$ cat config.mk
export PLATFORM = ihp-sg13g2
export DESIGN_NAME = feistel_cipher_iter
export DESIGN_NICKNAME = d
export VERILOG_FILES = /design/src/rtl/feistel_cipher_iter.sv
export SDC_FILE = /design/constraint.sdc
export NUM_CORES = 1
export LEC_CHECK = 0
export ABC_AREA = 0
export ABC_CLOCK_PERIOD_IN_PS = 3100
export BUFFER_PORTS_ARGS = -buffer_cell sg13g2_buf_2
export CORE_AREA = 18 18 96 99
export DETAILED_ROUTE_END_ITERATION = 10
export DIE_AREA = 0 0 114 117
export GPL_ROUTABILITY_DRIVEN = 0
export PLACE_DENSITY_LB_ADDON = 0.25
export REMOVE_ABC_BUFFERS = 1
export SYNTH_ARGS = -nofsm -noshare
export SYNTH_HDL_FRONTEND = slang
export SYNTH_SLANG_ARGS = --single-unit
$ cat constraint.sdc
create_clock -name clock -period 3.1 [get_ports clock]
set_input_delay 0.62 -clock clock [delete_from_list [all_inputs] [get_ports clock]]
set_output_delay 0.62 -clock clock [all_outputs]
set_load 0.02 [all_outputs]
$ cat src/rtl/feistel_cipher_iter.sv
// feistel_cipher_iter: iterative Feistel cipher, one round per clock, valid/ready on both sides
// Ports:
//   clock      rising-edge clock
//   reset      asynchronous active-low reset
//   in_valid   producer offers in_data/in_key/in_mode
//   in_ready   block accepts a new word (IDLE only)
//   in_data    plaintext (encrypt) or ciphertext (decrypt), WIDTH bits
//   in_key     block key, WIDTH bits
//   in_mode    0 = encrypt, 1 = decrypt
//   out_valid  out_data holds a finished result
//   out_ready  consumer takes the result
//   out_data   registered result word, WIDTH bits
// Optional: define FEISTEL_KEY_WHITEN_EN to XOR the key into the input and the output.
module feistel_cipher_iter #(
    parameter int WIDTH  = 8,
    parameter int ROUNDS = 4
) (
    input  logic             clock,
    input  logic             reset,
    input  logic             in_valid,
    output logic             in_ready,
    input  logic [WIDTH-1:0] in_data,
    input  logic [WIDTH-1:0] in_key,
    input  logic             in_mode,
    output logic             out_valid,
    input  logic             out_ready,
    output logic [WIDTH-1:0] out_data
);
    localparam int HALF = WIDTH / 2;
    localparam int LO   = HALF / 2;
    localparam int HI   = HALF - LO;
    localparam int CW   = ROUNDS > 1 ? $clog2(ROUNDS) : 1;
    localparam logic [CW-1:0] LAST = CW'(ROUNDS - 1);

    typedef enum logic [1:0] {IDLE, RUN, DONE} state_t;

    state_t           state_q, state_d;
    logic             live_q, live_d;
    logic [CW-1:0]    cnt_q, cnt_d;
    logic [WIDTH-1:0] lr_q, lr_d;
    logic [WIDTH-1:0] key_q, key_d;
    logic             mode_q, mode_d;
    logic [WIDTH-1:0] out_q, out_d;

    logic [HALF-1:0]  l, r, f;
    logic [WIDTH-1:0] rk, x, wd, load, res, fin;
    logic [LO:0]      lo;
    logic [HI-1:0]    hi_0, hi_1;
    int               j;

    // Round datapath: key schedule, expansion, carry-select F and whitening.
    always_comb begin
        j    = mode_q ? ROUNDS - 1 - int'(cnt_q) : int'(cnt_q);
        rk   = (key_q << (j % WIDTH)) | (key_q >> (WIDTH - (j % WIDTH)));
        l    = lr_q[WIDTH-1:HALF];
        r    = lr_q[HALF-1:0];
        x    = {r[HALF-2:0], r[HALF-1], r} ^ rk;
        lo   = {1'b0, x[HALF+LO-1:HALF]} + {1'b0, x[LO-1:0]} + {{LO{1'b0}}, rk[0]};
        hi_0 = x[WIDTH-1:HALF+LO] + x[HALF-1:LO];
        hi_1 = x[WIDTH-1:HALF+LO] + x[HALF-1:LO] + HI'(1);
        f    = {lo[LO] ? hi_1 : hi_0, lo[LO-1:0]};
        // Result after the current round, halves unswapped for decrypt.
        res  = mode_q ? {l ^ f, r} : {r, l ^ f};
`ifdef FEISTEL_KEY_WHITEN_EN
        wd   = in_data ^ in_key;
        fin  = res ^ key_q;
`else
        wd   = in_data;
        fin  = res;
`endif
        load = in_mode ? {wd[HALF-1:0], wd[WIDTH-1:HALF]} : wd;
    end

    always_comb begin
        state_d   = state_q;
        live_d    = 1'b1;
        cnt_d     = cnt_q;
        lr_d      = lr_q;
        key_d     = key_q;
        mode_d    = mode_q;
        out_d     = out_q;
        in_ready  = 1'b0;
        out_valid = 1'b0;
        case (state_q)
            IDLE: begin
                // live_q holds in_ready low until the first edge after reset.
                in_ready = live_q;
                if (in_valid && live_q) begin
                    lr_d    = load;
                    key_d   = in_key;
                    mode_d  = in_mode;
                    cnt_d   = '0;
                    state_d = RUN;
                end
            end
            RUN: begin
                lr_d  = {r, l ^ f};
                cnt_d = cnt_q + CW'(1);
                if (cnt_q == LAST) begin
                    out_d   = fin;
                    state_d = DONE;
                end
            end
            DONE: begin
                out_valid = 1'b1;
                if (out_ready) state_d = IDLE;
            end
            default: state_d = IDLE;
        endcase
    end

    always_ff @(posedge clock or negedge reset) begin
        if (!reset) begin
            state_q <= IDLE;
            live_q  <= 1'b0;
            cnt_q   <= '0;
            lr_q    <= '0;
            key_q   <= '0;
            mode_q  <= 1'b0;
            out_q   <= '0;
        end else begin
            state_q <= state_d;
            live_q  <= live_d;
            cnt_q   <= cnt_d;
            lr_q    <= lr_d;
            key_q   <= key_d;
            mode_q  <= mode_d;
            out_q   <= out_d;
        end
    end

    assign out_data = out_q;
endmodule

# Word-level counts from Yosys, hierarchy flattened
# Index checks and enable logic that the tools add are counted.
[word_totals]
regBits = 30
elab_cells = 48
inputBits = 21
out_inout_bits = 10
[op_classes]
add_sub_neg = 7
n_mux = 14
n_bitwise = 4
reduce_logical = 8
shifts = 2
eq_ne = 6
[op_table]
columns = ["cell", "count"]
rows = [
  ["$mux 32", 1],
  ["$shl 8x32->8", 1],
  ["$shr 8x32->8", 1],
  ["$mux 8", 3],
  ["$pmux 8 s2", 1],
  ["$mux 2", 5],
  ["$or 8x8->8", 1],
  ["$xor 8x8->8", 1],
  ["$ne 2x2->1 const B", 3],
  ["$pmux 2 s3", 1],
  ["$reduce_and 2->1", 3],
  ["$sub 5x4->6 const A", 1],
  ["$add 2x1->2 const B", 2],
  ["$eq 2x2->1 const B", 2],
  ["$pmux 2 s2", 1],
  ["$xor 4x4->4", 1],
  ["$add 2x2->3", 1],
  ["$add 3x1->3", 1],
  ["$reduce_and 3->1", 1],
  ["$reduce_or 3->1", 1],
  ["$sub 2x2->3 const A", 1],
  ["$add 2x2->2", 1],
  ["$eq 2x1->1 const B", 1],
  ["$logic_not 2->1", 1],
  ["4 further kinds", 5],
]

# Logic depth before layout (Yosys ltp)
# Gate-level depths: netlist (run 1).
[depth]
ltp_word = 13
ltp_mapped = 11
depth_no_buf = 9

# Worst setup path before layout (run 1)
# Ideal clock, no wire load.
[synth_timing]
path_kind = "register to register"
startpoint = "register cnt_q[0]"
endpoint = "register out_q[7], in the netlist out_data[7]"
synth_period_minus_slack_ps = 1743
n_path_buf = 1
path_stages_with_launch = 11
required_ps = 2981
arrival_ps = 1624
setup_time_ps = 119
slack_ps = 1357
path_cell_list = "dfrbpq_1 -> buf_16 -> xor2_1 -> mux4_1 -> xnor2_1 -> o21ai_1 -> a22oi_1 -> nor3_1 -> xnor2_1 -> a21oi_1 -> a21o_1"
[synth_via]
elab_chain_cells = 13
elab_cells_between_ends = 18
classes_between = "6 x add/sub; 1 x eq/ne; 2 x shift; 3 x mux; 4 x bitwise; 2 x reduce/logical"
[synth_rtl]
columns = ["element", "line", "source"]
rows = [
  ["start: declaration", "39", "logic [CW-1:0] cnt_q, cnt_d;"],
  ["start signal: assignment", "124", "cnt_q <= cnt_d;"],
  ["$sub 2x2->3", "53", "j = mode_q ? ROUNDS - 1 - int'(cnt_q) : int'(cnt_q);"],
  ["$mux 32", "53", ""],
  ["$reduce_or 3->1 (no source line)", "--", ""],
  ["$and 1x1->1 (no source line)", "--", ""],
  ["$sub 5x4->6", "54", "rk = (key_q << (j % WIDTH)) | (key_q >> (WIDTH - (j % WIDTH)));"],
  ["$shr 8x32->8", "54", ""],
  ["$or 8x8->8", "54", ""],
  ["$xor 8x8->8", "57", "x = {r[HALF-2:0], r[HALF-1], r} ^ rk;"],
  ["$add 2x2->3 / $add 2x2->2 (equally long branches)", "58, 59, 60", ""],
  ["$add 3x1->3 / $add 2x1->2 (equally long branches)", "58, 60", ""],
  ["$mux 2", "61", "f = {lo[LO] ? hi_1 : hi_0, lo[LO-1:0]};"],
  ["$xor 4x4->4", "63", "res = mode_q ? {l ^ f, r} : {r, l ^ f};"],
  ["$mux 8", "63", ""],
  ["end signal: assignment", "128", "out_q <= out_d;"],
  ["end: declaration", "43", "logic [WIDTH-1:0] out_q, out_d;"],
]
# Parallel ways exist; a longest one is shown, timed or not.
# A chain may end at the register's enable or synchronous reset.

# Final worst setup path (run 1)
[layout_timing]
startpoint = "register mode_q"
endpoint = "register out_q[7], in the netlist out_data[7]"
[layout_via]
elab_chain_cells = 12
elab_cells_between_ends = 15
classes_between = "5 x add/sub; 2 x shift; 3 x mux; 4 x bitwise; 1 x reduce/logical"
[layout_rtl]
columns = ["element", "line", "source"]
rows = [
  ["start: declaration", "42", "logic mode_q, mode_d;"],
  ["start signal: assignment", "127", "mode_q <= mode_d;"],
  ["$mux 32", "53", ""],
  ["$reduce_or 3->1 (no source line)", "--", ""],
  ["$and 1x1->1 (no source line)", "--", ""],
  ["$sub 5x4->6", "54", ""],
  ["$shr 8x32->8", "54", ""],
  ["$or 8x8->8", "54", ""],
  ["$xor 8x8->8", "57", ""],
  ["$add 2x2->3 / $add 2x2->2 (equally long branches)", "58, 59, 60", ""],
  ["$add 3x1->3 / $add 2x1->2 (equally long branches)", "58, 60", ""],
  ["$mux 2", "61", ""],
  ["$xor 4x4->4", "63", ""],
  ["$mux 8 (*)", "63", ""],
]
# Mark *: on every way between the ends. The rest lies on a longest branch, timed or not.

==> impl_results.html, run 1 <==
<table>
<tr><th>Metric</th><th>Value</th></tr>
<tr><th colspan="2">Die</th></tr>
<tr><td>Placeable Area</td><td>about 6200 um2</td></tr>
<tr><td>Total number of tap cells</td><td>0</td></tr>
<tr><td>Top-level port count</td><td>31</td></tr>
<tr><td>Die span in x</td><td>114 um</td></tr>
<tr><td>Overall die area</td><td>13300 um2</td></tr>
<tr><td>Die outline height</td><td>approximately 120 um</td></tr>
<tr><td>Starting density of the core</td><td>0.591</td></tr>
<tr><td>Count of standard-cell rows</td><td>21</td></tr>
<tr><th colspan="2">Timing</th></tr>
<tr><td>RSZ-0062 raised after global routing</td><td>false</td></tr>
<tr><td>Final max-slew violation count</td><td>0</td></tr>
<tr><td>Ratio of final minimum period to clock period</td><td>0.644</td></tr>
<tr><td>Crit path time final</td><td>2000 ps</td></tr>
<tr><td>Maximum clock skew at final layout</td><td>6.22 ps</td></tr>
<tr><td>Number of hold violations in the final report</td><td>0</td></tr>
<tr><td>Accumulated negative setup slack</td><td>0 ps</td></tr>
<tr><td>Max frequency</td><td>~500 MHz</td></tr>
<tr><td>Slew @ Worst Pin</td><td>~380 ps</td></tr>
<tr><td>Final setup violation count</td><td>0</td></tr>
<tr><td>Pins over their fanout limit</td><td>0</td></tr>
<tr><td>Worst max-slew margin expressed relative to the limit</td><td>0.848</td></tr>
<tr><th colspan="2">Worst setup path</th></tr>
<tr><td>Crit Path Category</td><td>reg2reg</td></tr>
<tr><td>Max incr delay on CP</td><td>340 ps</td></tr>
<tr><td>Data arrival time of the worst path</td><td>2100 ps</td></tr>
<tr><td>Cell type of the slowest stage on the worst timing path</td><td>sg13g2_xor2_1</td></tr>
<tr><td>Most used cell, CP</td><td>sg13g2_xnor2_1</td></tr>
<tr><td>Data required time of the worst path</td><td>~3200 ps</td></tr>
<tr><td>Crit. End Element</td><td>flop</td></tr>
<tr><td>Worst path buffer plus inverter count</td><td>0</td></tr>
<tr><td>Largest driver fanout on the critical path</td><td>7</td></tr>
<tr><td>Kind of cell adding the most delay to the critical path</td><td>XOR/XNOR gates</td></tr>
<tr><td>Startpoint type of the worst setup path</td><td>flop</td></tr>
<tr><td>Worst path cell trace</td><td>xor2_1, mux4_1, xnor2_1, o21ai_1, a22oi_1, nor3_1, xnor2_1, a21oi_1, a21o_1</td></tr>
<tr><th colspan="2">Detailed routing</th></tr>
<tr><td>Count of TritonRoute iterations in the first routing pass</td><td>4</td></tr>
<tr><td>Total detailed-routing wirelength</td><td>6.16 mm</td></tr>
<tr><td>DR WL/cell</td><td>24.0 um</td></tr>
<tr><td>First DRT Iteration DRCs</td><td>between 100 and 150</td></tr>
<tr><td>Via density per instance</td><td>roughly 6.4</td></tr>
<tr><td>Count of antenna-violating nets left after detailed routing</td><td>0</td></tr>
<tr><td>Total vias in the final route</td><td>between 1500 and 2000</td></tr>
<tr><td># DRC</td><td>0</td></tr>
<tr><th colspan="2">Outcome</th></tr>
<tr><td>Run status</td><td>finished, final reports clean</td></tr>
<tr><th colspan="2">Clock tree</th></tr>
<tr><td>Count of hold buffers inserted by post-cts repair</td><td>0</td></tr>
<tr><td>Clock latency on the worst-skew pair</td><td>220 ps</td></tr>
<tr><td>Clk sink count</td><td>30</td></tr>
<tr><td>Clk Tree Root Cell</td><td>sg13g2_buf_4</td></tr>
<tr><td>Number of buffers on the longest clock path</td><td>2</td></tr>
<tr><td>CTS buffer count</td><td>9</td></tr>
<tr><td>Clock slew seen by the registers of the worst setup and hold paths</td><td>around 40 ps</td></tr>
<tr><td>Post-cts repair resize count</td><td>0</td></tr>
<tr><td>Clock tree from TritonCTS</td><td>done</td></tr>
<tr><td>Level count of the clock H-tree</td><td>3</td></tr>
<tr><td>Post-CTS Setup Repair Bufs</td><td>0</td></tr>
<tr><th colspan="2">Placed design</th></tr>
<tr><td>Cell area reported after detailed placement</td><td>just under 4000 um2</td></tr>
<tr><td>Total half-perimeter wirelength after legalization and detailed placement</td><td>around 4.8 mm</td></tr>
<tr><td>PortBufs</td><td>30</td></tr>
<tr><th colspan="2">Cells and area</th></tr>
<tr><td>Final nets</td><td>278</td></tr>
<tr><td>Area growth syn-to-layout</td><td>10.8%</td></tr>
<tr><td>Share of post-route cells with drive strength above 1</td><td>0.156</td></tr>
<tr><td>Antenna diode count</td><td>0</td></tr>
<tr><td>Design area</td><td>between 4000 and 5000 um2</td></tr>
<tr><th colspan="2">Flow run</th></tr>
<tr><td>Number of violations of the max-capacitance limit</td><td>0</td></tr>
<tr><th colspan="2">Synthesis</th></tr>
<tr><td>Sequential element share of the synthesized area</td><td>0.403</td></tr>
<tr><td>Most frequently used flop master after synthesis</td><td>sg13g2_dfrbpq_1</td></tr>
<tr><td>FF+latch count, synth</td><td>30</td></tr>
<tr><td>Mapped cell area</td><td>3650 um2</td></tr>
<tr><td>Avg Cell Area, Syn</td><td>17.1 um2</td></tr>
<tr><td>Count of mapped cells out of synthesis</td><td>213</td></tr>
<tr><td>Ranking of synthesized cells by area</td><td>sg13g2_dfrbpq_1, sg13g2_mux2_1, sg13g2_xnor2_1</td></tr>
<tr><td>Cell with the most instances after synthesis</td><td>sg13g2_dfrbpq_1</td></tr>
<tr><td>Post-synth top area cell</td><td>sg13g2_dfrbpq_1</td></tr>
<tr><td>Unique masters post-synth</td><td>26</td></tr>
<tr><td>Yosys warning count</td><td>1</td></tr>
<tr><td>Top cells by count, synth</td><td>sg13g2_dfrbpq_1, sg13g2_o21ai_1, sg13g2_a21oi_1</td></tr>
<tr><td>Top cell type's share of synthesized area</td><td>0.403</td></tr>
<tr><th colspan="2">Global route</th></tr>
<tr><td>Wire length of the first global-routing pass</td><td>10.1 mm</td></tr>
<tr><td>Maximum number of pins on one net before global-route repair</td><td>9</td></tr>
<tr><td>Initial antenna violation count</td><td>0</td></tr>
<tr><td>Remaining Overflow, GRT</td><td>0</td></tr>
<tr><td>Via count of the first global-routing pass</td><td>1645</td></tr>
<tr><td>Global routing usage summed across all routing layers</td><td>0.0690</td></tr>
<tr><th colspan="2">Worst hold path</th></tr>
<tr><td>Worst min-delay path category</td><td>reg2reg</td></tr>
</table>
## final timing paths
| path | from | to | slack (ps) | cells after the start |
|---|---|---|---|---|
| max | mode_q$_DFFE_PN0P_ | out_data[7]$_DFFE_PN0P_ | 1100 | 9 |
| min | out_data[1]$_DFFE_PN0P_ | out_data[1]$_DFFE_PN0P_ | 280 | 2 |
| max reg2reg | mode_q$_DFFE_PN0P_ | out_data[7]$_DFFE_PN0P_ | 1100 | 9 |
| min reg2reg | out_data[1]$_DFFE_PN0P_ | out_data[1]$_DFFE_PN0P_ | 280 | 2 |
| max in group asynchronous | reset | out_data[5]$_DFFE_PN0P_ | 2010 | 3 |
| min in group asynchronous | reset | cnt_q[0]$_DFFE_PN0P_ | 630 | 1 |
## sequential cells by signal (all words and copies together), names as in the netlist
register	flops
mode_q	1
key_q	8
state_q	2
live_q	1
cnt_q	2
out_data	8
lr_q	8
## stage by stage
step                std cells  setup slack (ps)  hold slack [ps]  utilization
floorplan                 200              1200              299            -
global placement          246              1230              271        0.632
detailed placement        246              1140              275        0.632
CTS                       257              1140              286        0.655
global route              257               928              306        0.655
finish                    257              1100              282        0.655
## placed cells by master (no fill, tap or decap)
master           instances
sg13g2_dfrbpq_1         30
sg13g2_buf_2            30
sg13g2_o21ai_1          28
sg13g2_a21oi_1          21
sg13g2_xnor2_1          19
sg13g2_mux2_1           18
sg13g2_nand2_1          16
sg13g2_buf_1            16
sg13g2_a21o_1            9
sg13g2_buf_4             9
sg13g2_nand2b_1          8
sg13g2_inv_1             8
sg13g2_nor3_1            7
sg13g2_mux4_1            7
sg13g2_nor2b_1           6
sg13g2_nor2_1            5
sg13g2_and3_1            5
sg13g2_xor2_1            4
sg13g2_nand3_1           2
sg13g2_or2_1             2
sg13g2_a22oi_1           2
sg13g2_a221oi_1          1
sg13g2_nand4_1           1
sg13g2_or3_1             1
sg13g2_a21oi_2           1
sg13g2_tiehi             1
## worst min-delay path: stages, from the launching register on
cell	delay (ps)
sg13g2_dfrbpq_1	180
sg13g2_nand2_1	30
sg13g2_o21ai_1	40
## layer usage
| metal | vias up | routed length [um] | GRT usage |
|---|---|---|---|
| Metal1 | 869 | - | - |
| Metal2 | 733 | 3320 | 0.176 |
| Metal3 | 30 | 2660 | 0.107 |
| Metal4 | 0 | 184 | 0 |
| Metal5 | - | 0 | 0 |
## cell type report
class,count,area (um2)
fillers,294,2130
multi-input cells,163,2000
inverters,6,32.7
clock inverters,2,10.9
clock buffers,9,131
tie cells,1,7.26
repair buffers,46,388
flip-flops and latches,30,1470
## kinds of logic (layout without fill, tap and decap cells)
group | Yosys count | count (layout) | synth area share
compound gates | 62 | 62 | 0.167
simple gates | 53 | 53 | 0.128
flops | 30 | 30 | 0.403
mux | 25 | 25 | 0.163
buf+inv | 19 | 63 | 0.0462
xor+xnor | 23 | 23 | 0.0915
other cells | 1 | 1 | 0.00199
Power of run 1 is not shown: default switching activity piles up to over one toggle a cycle in this logic, so the estimate is an artifact.
==> inputs of run 2 (changes only) <==
--- a/config.mk
+++ b/config.mk
@@ -6,11 +6,11 @@
 export NUM_CORES = 1
 export LEC_CHECK = 0
 export ABC_AREA = 0
-export ABC_CLOCK_PERIOD_IN_PS = 3100
+export ABC_CLOCK_PERIOD_IN_PS = 1700
 export BUFFER_PORTS_ARGS = -buffer_cell sg13g2_buf_2
-export CORE_AREA = 18 18 96 99
+export CORE_AREA = 18 18 103 106
 export DETAILED_ROUTE_END_ITERATION = 10
-export DIE_AREA = 0 0 114 117
+export DIE_AREA = 0 0 121 124
 export GPL_ROUTABILITY_DRIVEN = 0
 export PLACE_DENSITY_LB_ADDON = 0.25
 export REMOVE_ABC_BUFFERS = 1
==> constraint.sdc (replaced) <==
create_clock -name clock -period 1.7 [get_ports clock]
set_input_delay 0.34 -clock clock [delete_from_list [all_inputs] [get_ports clock]]
set_output_delay 0.34 -clock clock [all_outputs]
set_load 0.02 [all_outputs]
==> run 2 against run 1 <==
  * Worst setup slack worse by 1000 ps
  * Clock skew grew 0.70 ps
  * First-iteration DRC count shrank 25%
  * Via count up 2.3%
  * Critical endpoint unchanged
  * Core utilization shrank 8.4 points
  * Die area grew 12%
  * Final cell count is 5.8% higher
  * Wire length increased by 5.4%
  * Largest cell class unchanged
  * Sequential cell count unchanged
  * Maximum frequency increased by 24%
  * Sequential share of layout area down 1.2 points
==> impl_results.html, run 2 (synthesized netlist as in run 1, its figures left out) <==
<table>
<tr><th>Metric</th><th>Value</th></tr>
<tr><th colspan="2">Flow run</th></tr>
<tr><td>Number of violations of the max-capacitance limit</td><td>0</td></tr>
<tr><th colspan="2">Cells and area</th></tr>
<tr><td>Total area of sequential cells</td><td>around 1500 um2</td></tr>
<tr><td>Design area</td><td>approximately 4200 um2</td></tr>
<tr><td>Multi-input gate area</td><td>between 2000 and 2500 um2</td></tr>
<tr><td>Area growth syn-to-layout</td><td>14.9%</td></tr>
<tr><td>Share of post-route cells with drive strength above 1</td><td>0.176</td></tr>
<tr><td>Number of fill cells in the layout</td><td>419</td></tr>
<tr><td>Final Non-Filler Cells</td><td>272</td></tr>
<tr><td>Most common cell after layout, fill and taps aside</td><td>sg13g2_buf_2</td></tr>
<tr><td>Most frequent cells in the layout</td><td>sg13g2_buf_2, sg13g2_o21ai_1, sg13g2_dfrbpq_1, sg13g2_buf_1, sg13g2_a21oi_1</td></tr>
<tr><td>Antenna diode count</td><td>0</td></tr>
<tr><td>Final nets</td><td>293</td></tr>
<tr><th colspan="2">Die</th></tr>
<tr><td>Total number of tap cells</td><td>0</td></tr>
<tr><td>Count of standard-cell rows</td><td>23</td></tr>
<tr><td>Die span in x</td><td>121 um</td></tr>
<tr><td>Overall die area</td><td>roughly 15000 um2</td></tr>
<tr><td>Placeable Area</td><td>roughly 7300 um2</td></tr>
<tr><td>Die outline height</td><td>124 um</td></tr>
<tr><td>Starting density of the core</td><td>0.497</td></tr>
<tr><td>Top-level port count</td><td>31</td></tr>
<tr><th colspan="2">Timing</th></tr>
<tr><td>Maximum clock skew at final layout</td><td>6.92 ps</td></tr>
<tr><td>Pins over their fanout limit</td><td>0</td></tr>
<tr><td>Worst max-slew margin expressed relative to the limit</td><td>0.867</td></tr>
<tr><td>Final setup violation count</td><td>0</td></tr>
<tr><td>Number of hold violations in the final report</td><td>0</td></tr>
<tr><td>RSZ-0062 raised after global routing</td><td>true</td></tr>
<tr><td>Final max-slew violation count</td><td>0</td></tr>
<tr><td>Accumulated negative setup slack</td><td>0 ps</td></tr>
<tr><td>Hold_ws</td><td>249 ps</td></tr>
<tr><td>Ratio of final minimum period to clock period</td><td>0.949</td></tr>
<tr><td>Slew @ Worst Pin</td><td>between 300 and 400 ps</td></tr>
<tr><td>Max frequency</td><td>620 MHz</td></tr>
<tr><td>Crit path time final</td><td>1610 ps</td></tr>
<tr><th colspan="2">Clock tree</th></tr>
<tr><td>Level count of the clock H-tree</td><td>3</td></tr>
<tr><td>Clock latency on the worst-skew pair</td><td>220 ps</td></tr>
<tr><td>Clk Tree Root Cell</td><td>sg13g2_buf_4</td></tr>
<tr><td>Clk sink count</td><td>30</td></tr>
<tr><td>Clock tree from TritonCTS</td><td>done</td></tr>
<tr><td>Number of buffers on the longest clock path</td><td>2</td></tr>
<tr><td>Clock slew seen by the registers of the worst setup and hold paths</td><td>around 40 ps</td></tr>
<tr><td>CTS buffer count</td><td>9</td></tr>
<tr><th colspan="2">Worst setup path</th></tr>
<tr><td>Max incr delay on CP</td><td>220 ps</td></tr>
<tr><td>Worst path cell trace</td><td>buf_8, mux2_1, mux4_1, xnor2_1, o21ai_1, a22oi_1, nor3_2, xnor2_1, a21oi_1, a21o_1</td></tr>
<tr><td>Critical register-to-register path endpoint</td><td>out_data[7]$_DFFE_PN0P_</td></tr>
<tr><td>Kind of cell adding the most delay to the critical path</td><td>compound AO/OA/AOI/OAI gates</td></tr>
<tr><td>Slack of the worst reg-to-reg path</td><td>90 ps</td></tr>
<tr><td>Largest driver fanout on the critical path</td><td>6</td></tr>
<tr><td>Cell count of the worst reg-to-reg path</td><td>10</td></tr>
<tr><td>Crit Path Category</td><td>reg2reg</td></tr>
<tr><td>Most used cell, CP</td><td>sg13g2_xnor2_1</td></tr>
<tr><td>Worst Setup EP</td><td>out_data[7]$_DFFE_PN0P_</td></tr>
<tr><td>Data required time of the worst path</td><td>1800 ps</td></tr>
<tr><td>Crit. End Element</td><td>flop</td></tr>
<tr><td>Number of stages on the worst setup path</td><td>10</td></tr>
<tr><td>Data arrival time of the worst path</td><td>1720 ps</td></tr>
<tr><td>Worst path buffer plus inverter count</td><td>1</td></tr>
<tr><td>Startpoint of the worst register-to-register path</td><td>cnt_q[0]$_DFFE_PN0P_</td></tr>
<tr><td>Cell type of the slowest stage on the worst timing path</td><td>sg13g2_mux4_1</td></tr>
<tr><td>Startpoint type of the worst setup path</td><td>flop</td></tr>
<tr><td>Origin of the worst setup path</td><td>cnt_q[0]$_DFFE_PN0P_</td></tr>
<tr><th colspan="2">Detailed routing</th></tr>
<tr><td>Count of antenna-violating nets left after detailed routing</td><td>0</td></tr>
<tr><td>Total vias in the final route</td><td>1669</td></tr>
<tr><td>Via density per instance</td><td>approximately 6</td></tr>
<tr><td>DR WL/cell</td><td>23.9 um</td></tr>
<tr><td>Count of TritonRoute iterations in the first routing pass</td><td>4</td></tr>
<tr><td>First DRT Iteration DRCs</td><td>91</td></tr>
<tr><td>Total detailed-routing wirelength</td><td>6.49 mm</td></tr>
<tr><td># DRC</td><td>0</td></tr>
<tr><th colspan="2">Placed design</th></tr>
<tr><td>PortBufs</td><td>30</td></tr>
<tr><td>Total half-perimeter wirelength after legalization and detailed placement</td><td>5.12 mm</td></tr>
<tr><td>Number of placed cells counting well taps</td><td>259</td></tr>
<tr><td>Cell area reported after detailed placement</td><td>4010 um2</td></tr>
<tr><th colspan="2">Global route</th></tr>
<tr><td>Maximum number of pins on one net before global-route repair</td><td>9</td></tr>
<tr><td>Initial antenna violation count</td><td>0</td></tr>
<tr><td>Wire length of the first global-routing pass</td><td>around 11 mm</td></tr>
<tr><td>Remaining Overflow, GRT</td><td>0</td></tr>
<tr><td>Via count of the first global-routing pass</td><td>1723</td></tr>
<tr><td>Global routing usage summed across all routing layers</td><td>0.0637</td></tr>
<tr><th colspan="2">Outcome</th></tr>
<tr><td>Run status</td><td>finished, final reports clean</td></tr>
<tr><th colspan="2">Worst hold path</th></tr>
<tr><td>Worst min-delay path category</td><td>in2reg</td></tr>
</table>
## run 2: cell count changes in the layout (fill, tap and decap cells not counted), sizes merged
cell,delta
buf,+15
## run 2: through the flow
| stage | utilization | worst slack, ps |
|---|---|---|
| finish | 0.571 | 86.7 |
| global route | 0.571 | -51.9 |
| detailed placement | 0.546 | 17.1 |
| floorplan | - | -196 |
| CTS | 0.566 | 1.62 |
| global placement | 0.546 | 78.8 |
## run 2: layer usage
metal   GRT usage  vias up  wire length [um]
Metal1          -      902                 -
Metal2      0.163      744              3560
Metal3     0.0984       23              2790
Metal4          0        0               143
Metal5          0        -                 0
## run 2: layout make-up
| cell class | instances | share of cell area |
|---|---|---|
| clock buffer | 9 | 0.0312 |
| inverter | 6 | 0.00779 |
| sequential | 30 | 0.352 |
| multi-input combinational | 163 | 0.480 |
| tie | 1 | 0.00173 |
| clock inverter | 2 | 0.00260 |
| timing repair buffer | 61 | 0.126 |
## run 2: worst min-delay path by stage
stage                                  startpoint  cells after the start                       to  slack (ps)
after detailed placement  out_data[0]$_DFFE_PN0P_                      2  out_data[0]$_DFFE_PN0P_         280
after global placement    out_data[0]$_DFFE_PN0P_                      2  out_data[0]$_DFFE_PN0P_         270
after CTS                               out_ready                      2   state_q[1]$_DFFE_PN0P_         240
after floorplan               lr_q[7]$_DFFE_PN0P_                      1      lr_q[7]$_DFFE_PN0P_         300
after global routing                    out_ready                      2   state_q[1]$_DFFE_PN0P_         230
final                                   out_ready                      2   state_q[1]$_DFFE_PN0P_         250
## run 2: repair_timing
item / 4_1_cts / 5_1_grt
hold buffers: 0 / 0
setup endpoints to repair: 0 / 6
setup buffers: 0 / 2
resized for setup: 0 / 7
## run 2: worst reg2reg max path, delay by kind of cell, from the launching register on
family / cells / stage delay (ps)
compound gates: 4 / 450
mux: 2 / 370
xor+xnor: 2 / 290
flops: 1 / 200
simple gates: 1 / 100
buf+inv: 1 / 80
Power of run 2 is left out for the same reason.
==> inputs of run 3 (changes only) <==
--- a/config.mk
+++ b/config.mk
@@ -8,9 +8,10 @@
 export ABC_AREA = 0
 export ABC_CLOCK_PERIOD_IN_PS = 1700
 export BUFFER_PORTS_ARGS = -buffer_cell sg13g2_buf_2
-export CORE_AREA = 18 18 103 106
+export CORE_AREA = 18 18 102 105
+export CTS_BUF_LIST = sg13g2_buf_8
 export DETAILED_ROUTE_END_ITERATION = 10
-export DIE_AREA = 0 0 121 124
+export DIE_AREA = 0 0 120 123
 export GPL_ROUTABILITY_DRIVEN = 0
 export PLACE_DENSITY_LB_ADDON = 0.25
 export REMOVE_ABC_BUFFERS = 1
==> run 3 against run 2 <==
  * Non-clock buffer count increased by 3
  * First-iteration DRC count decreased by 4.4%
  * Via count increased by 0.18%
  * Core utilization increased by 5.3 points
  * Critical endpoint unchanged
  * Highest routed layer unchanged
==> impl_results.html, run 3 (synthesized netlist as in run 1, its figures left out) <==
<table>
<tr><th>Metric</th><th>Value</th></tr>
<tr><th colspan="2">Outcome</th></tr>
<tr><td>Run status</td><td>finished, final reports clean</td></tr>
<tr><th colspan="2">Clock tree</th></tr>
<tr><td>Clock latency on the worst-skew pair</td><td>170 ps</td></tr>
<tr><td>Clk Tree Root Cell</td><td>sg13g2_buf_8</td></tr>
<tr><td>Clk sink count</td><td>30</td></tr>
<tr><td>Clock slew seen by the registers of the worst setup and hold paths</td><td>30 ps</td></tr>
<tr><td>Level count of the clock H-tree</td><td>3</td></tr>
<tr><td>Count of hold buffers inserted by post-cts repair</td><td>0</td></tr>
<tr><td>CTS buffer count</td><td>9</td></tr>
<tr><td>Number of buffers on the longest clock path</td><td>2</td></tr>
<tr><td>Clock tree from TritonCTS</td><td>done</td></tr>
<tr><th colspan="2">Worst setup path</th></tr>
<tr><td>Crit. End Element</td><td>flop</td></tr>
<tr><td>Data required time of the worst path</td><td>1750 ps</td></tr>
<tr><td>Kind of cell adding the most delay to the critical path</td><td>multiplexers</td></tr>
<tr><td>Data arrival time of the worst path</td><td>1740 ps</td></tr>
<tr><td>Worst path buffer plus inverter count</td><td>2</td></tr>
<tr><td>Crit Path Category</td><td>reg2reg</td></tr>
<tr><td>Most used cell, CP</td><td>sg13g2_xnor2_1</td></tr>
<tr><td>Cell type of the slowest stage on the worst timing path</td><td>sg13g2_mux4_1</td></tr>
<tr><td>Worst path cell trace</td><td>buf_8, mux2_1, mux4_1, xnor2_1, buf_1, a21oi_2, a22oi_1, nor3_2, xnor2_1, a21oi_1, a21o_1</td></tr>
<tr><td>Startpoint type of the worst setup path</td><td>flop</td></tr>
<tr><td>Max incr delay on CP</td><td>between 200 and 250 ps</td></tr>
<tr><td>Largest driver fanout on the critical path</td><td>5</td></tr>
<tr><th colspan="2">Timing</th></tr>
<tr><td>Number of hold violations in the final report</td><td>0</td></tr>
<tr><td>Ratio of final minimum period to clock period</td><td>0.994</td></tr>
<tr><td>Maximum clock skew at final layout</td><td>3.34 ps</td></tr>
<tr><td>Setup ws final</td><td>10.7 ps</td></tr>
<tr><td>Worst max-slew margin expressed relative to the limit</td><td>0.811</td></tr>
<tr><td>Final setup violation count</td><td>0</td></tr>
<tr><td>Crit path time final</td><td>1690 ps</td></tr>
<tr><td>Max frequency</td><td>about 590 MHz</td></tr>
<tr><td>Pins over their fanout limit</td><td>0</td></tr>
<tr><td>Final max-slew violation count</td><td>0</td></tr>
<tr><td>Slew @ Worst Pin</td><td>474 ps</td></tr>
<tr><td>Accumulated negative setup slack</td><td>0 ps</td></tr>
<tr><td>Hold_ws</td><td>285 ps</td></tr>
<tr><td>RSZ-0062 raised after global routing</td><td>true</td></tr>
<tr><th colspan="2">Die</th></tr>
<tr><td>Placeable Area</td><td>6950 um2</td></tr>
<tr><td>Die span in x</td><td>120 um</td></tr>
<tr><td>Total number of tap cells</td><td>0</td></tr>
<tr><td>Top-level port count</td><td>31</td></tr>
<tr><td>Overall die area</td><td>around 15000 um2</td></tr>
<tr><td>Starting density of the core</td><td>0.525</td></tr>
<tr><td>Die outline height</td><td>123 um</td></tr>
<tr><td>Count of standard-cell rows</td><td>22</td></tr>
<tr><th colspan="2">Flow run</th></tr>
<tr><td>Number of violations of the max-capacitance limit</td><td>0</td></tr>
<tr><th colspan="2">Global route</th></tr>
<tr><td>Wire length of the first global-routing pass</td><td>10.5 mm</td></tr>
<tr><td>Initial antenna violation count</td><td>0</td></tr>
<tr><td>Global routing usage summed across all routing layers</td><td>0.0633</td></tr>
<tr><td>Maximum number of pins on one net before global-route repair</td><td>9</td></tr>
<tr><td>Remaining Overflow, GRT</td><td>0</td></tr>
<tr><td>Via count of the first global-routing pass</td><td>1712</td></tr>
<tr><th colspan="2">Detailed routing</th></tr>
<tr><td>Via density per instance</td><td>6.08</td></tr>
<tr><td>Total vias in the final route</td><td>1672</td></tr>
<tr><td># DRC</td><td>0</td></tr>
<tr><td>First DRT Iteration DRCs</td><td>87</td></tr>
<tr><td>Count of antenna-violating nets left after detailed routing</td><td>0</td></tr>
<tr><td>Count of TritonRoute iterations in the first routing pass</td><td>4</td></tr>
<tr><td>DR WL/cell</td><td>23.3 um</td></tr>
<tr><td>Total detailed-routing wirelength</td><td>6.42 mm</td></tr>
<tr><th colspan="2">Cells and area</th></tr>
<tr><td>Final nets</td><td>between 200 and 300</td></tr>
<tr><td>Most common cell after layout, fill and taps aside</td><td>sg13g2_buf_2</td></tr>
<tr><td>Area growth syn-to-layout</td><td>18.8%</td></tr>
<tr><td>Share of post-route cells with drive strength above 1</td><td>0.189</td></tr>
<tr><td>Most frequent cells in the layout</td><td>sg13g2_buf_2, sg13g2_o21ai_1, sg13g2_dfrbpq_1, sg13g2_buf_1, sg13g2_a21oi_1</td></tr>
<tr><td>Antenna diode count</td><td>0</td></tr>
<tr><td>Design area</td><td>4330 um2</td></tr>
<tr><th colspan="2">Placed design</th></tr>
<tr><td>Cell area reported after detailed placement</td><td>4020 um2</td></tr>
<tr><td>Total half-perimeter wirelength after legalization and detailed placement</td><td>5.03 mm</td></tr>
<tr><td>PortBufs</td><td>30</td></tr>
<tr><td>Placement-stage worst setup slack</td><td>-68.6 ps</td></tr>
<tr><th colspan="2">Worst hold path</th></tr>
<tr><td>Worst min-delay path category</td><td>reg2reg</td></tr>
</table>
run 3: changes by cell type in the layout (fill, tap and decap cells not counted), sizes merged:
| cell | previous run | this run |
|---|---|---|
| buf | 70 | 73 |
run 3: path summary, 6_finish.rpt:
| check | startpoint | endpoint | slack, ps | cells after the start |
|---|---|---|---|---|
| setup reg to reg | cnt_q[0]$_DFFE_PN0P_ | out_data[7]$_DFFE_PN0P_ | 10 | 11 |
| hold reg to reg | out_data[5]$_DFFE_PN0P_ | out_data[5]$_DFFE_PN0P_ | 290 | 2 |
| hold / removal | out_data[5]$_DFFE_PN0P_ | out_data[5]$_DFFE_PN0P_ | 290 | 2 |
| min in group asynchronous | reset | live_q$_DFF_PN0_ | 380 | 1 |
| max in group asynchronous | reset | out_data[6]$_DFFE_PN0P_ | 870 | 3 |
| setup / recovery | cnt_q[0]$_DFFE_PN0P_ | out_data[7]$_DFFE_PN0P_ | 10 | 11 |
run 3: metrics by stage:
| stage | utilization | cells |
|---|---|---|
| floorplan | - | 200 |
| global placement | 0.579 | 260 |
| detailed placement | 0.579 | 260 |
| CTS | 0.616 | 272 |
| global route | 0.624 | 275 |
| finish | 0.624 | 275 |
run 3: cell type report:
| class | instances | area (um2) |
|---|---|---|
| inverters | 6 | 32.7 |
| clock inverters | 2 | 10.9 |
| clock buffers | 9 | 212 |
| multi-input cells | 163 | 2020 |
| tie cells | 1 | 7.26 |
| flip-flops and latches | 30 | 1480 |
| repair buffers | 64 | 581 |
| fillers | 360 | 2610 |
run 3: what timing repair did:
action,CTS,global route
setup buffers,1,3
resized for setup,4,8
pin swaps,4,8
endpoints found under the setup margin,3,7
run 3: worst min-delay path, delay by kind of cell, from the launching register on:
family | cells | cell delay, ps
simple gates | 1 | 40
flops | 1 | 170
compound gates | 1 | 40
run 3: layer usage:
metal / vias to the layer above / share of wire / track usage / wire [um]
Metal4: 0 / 0.027 / 0.00248 / 176
Metal5: - / 0 / 0 / 0
Metal3: 32 / 0.41 / 0.0952 / 2660
Metal1: 913 / - / - / -
Metal2: 727 / 0.56 / 0.163 / 3580
Power of run 3 is left out for the same reason.
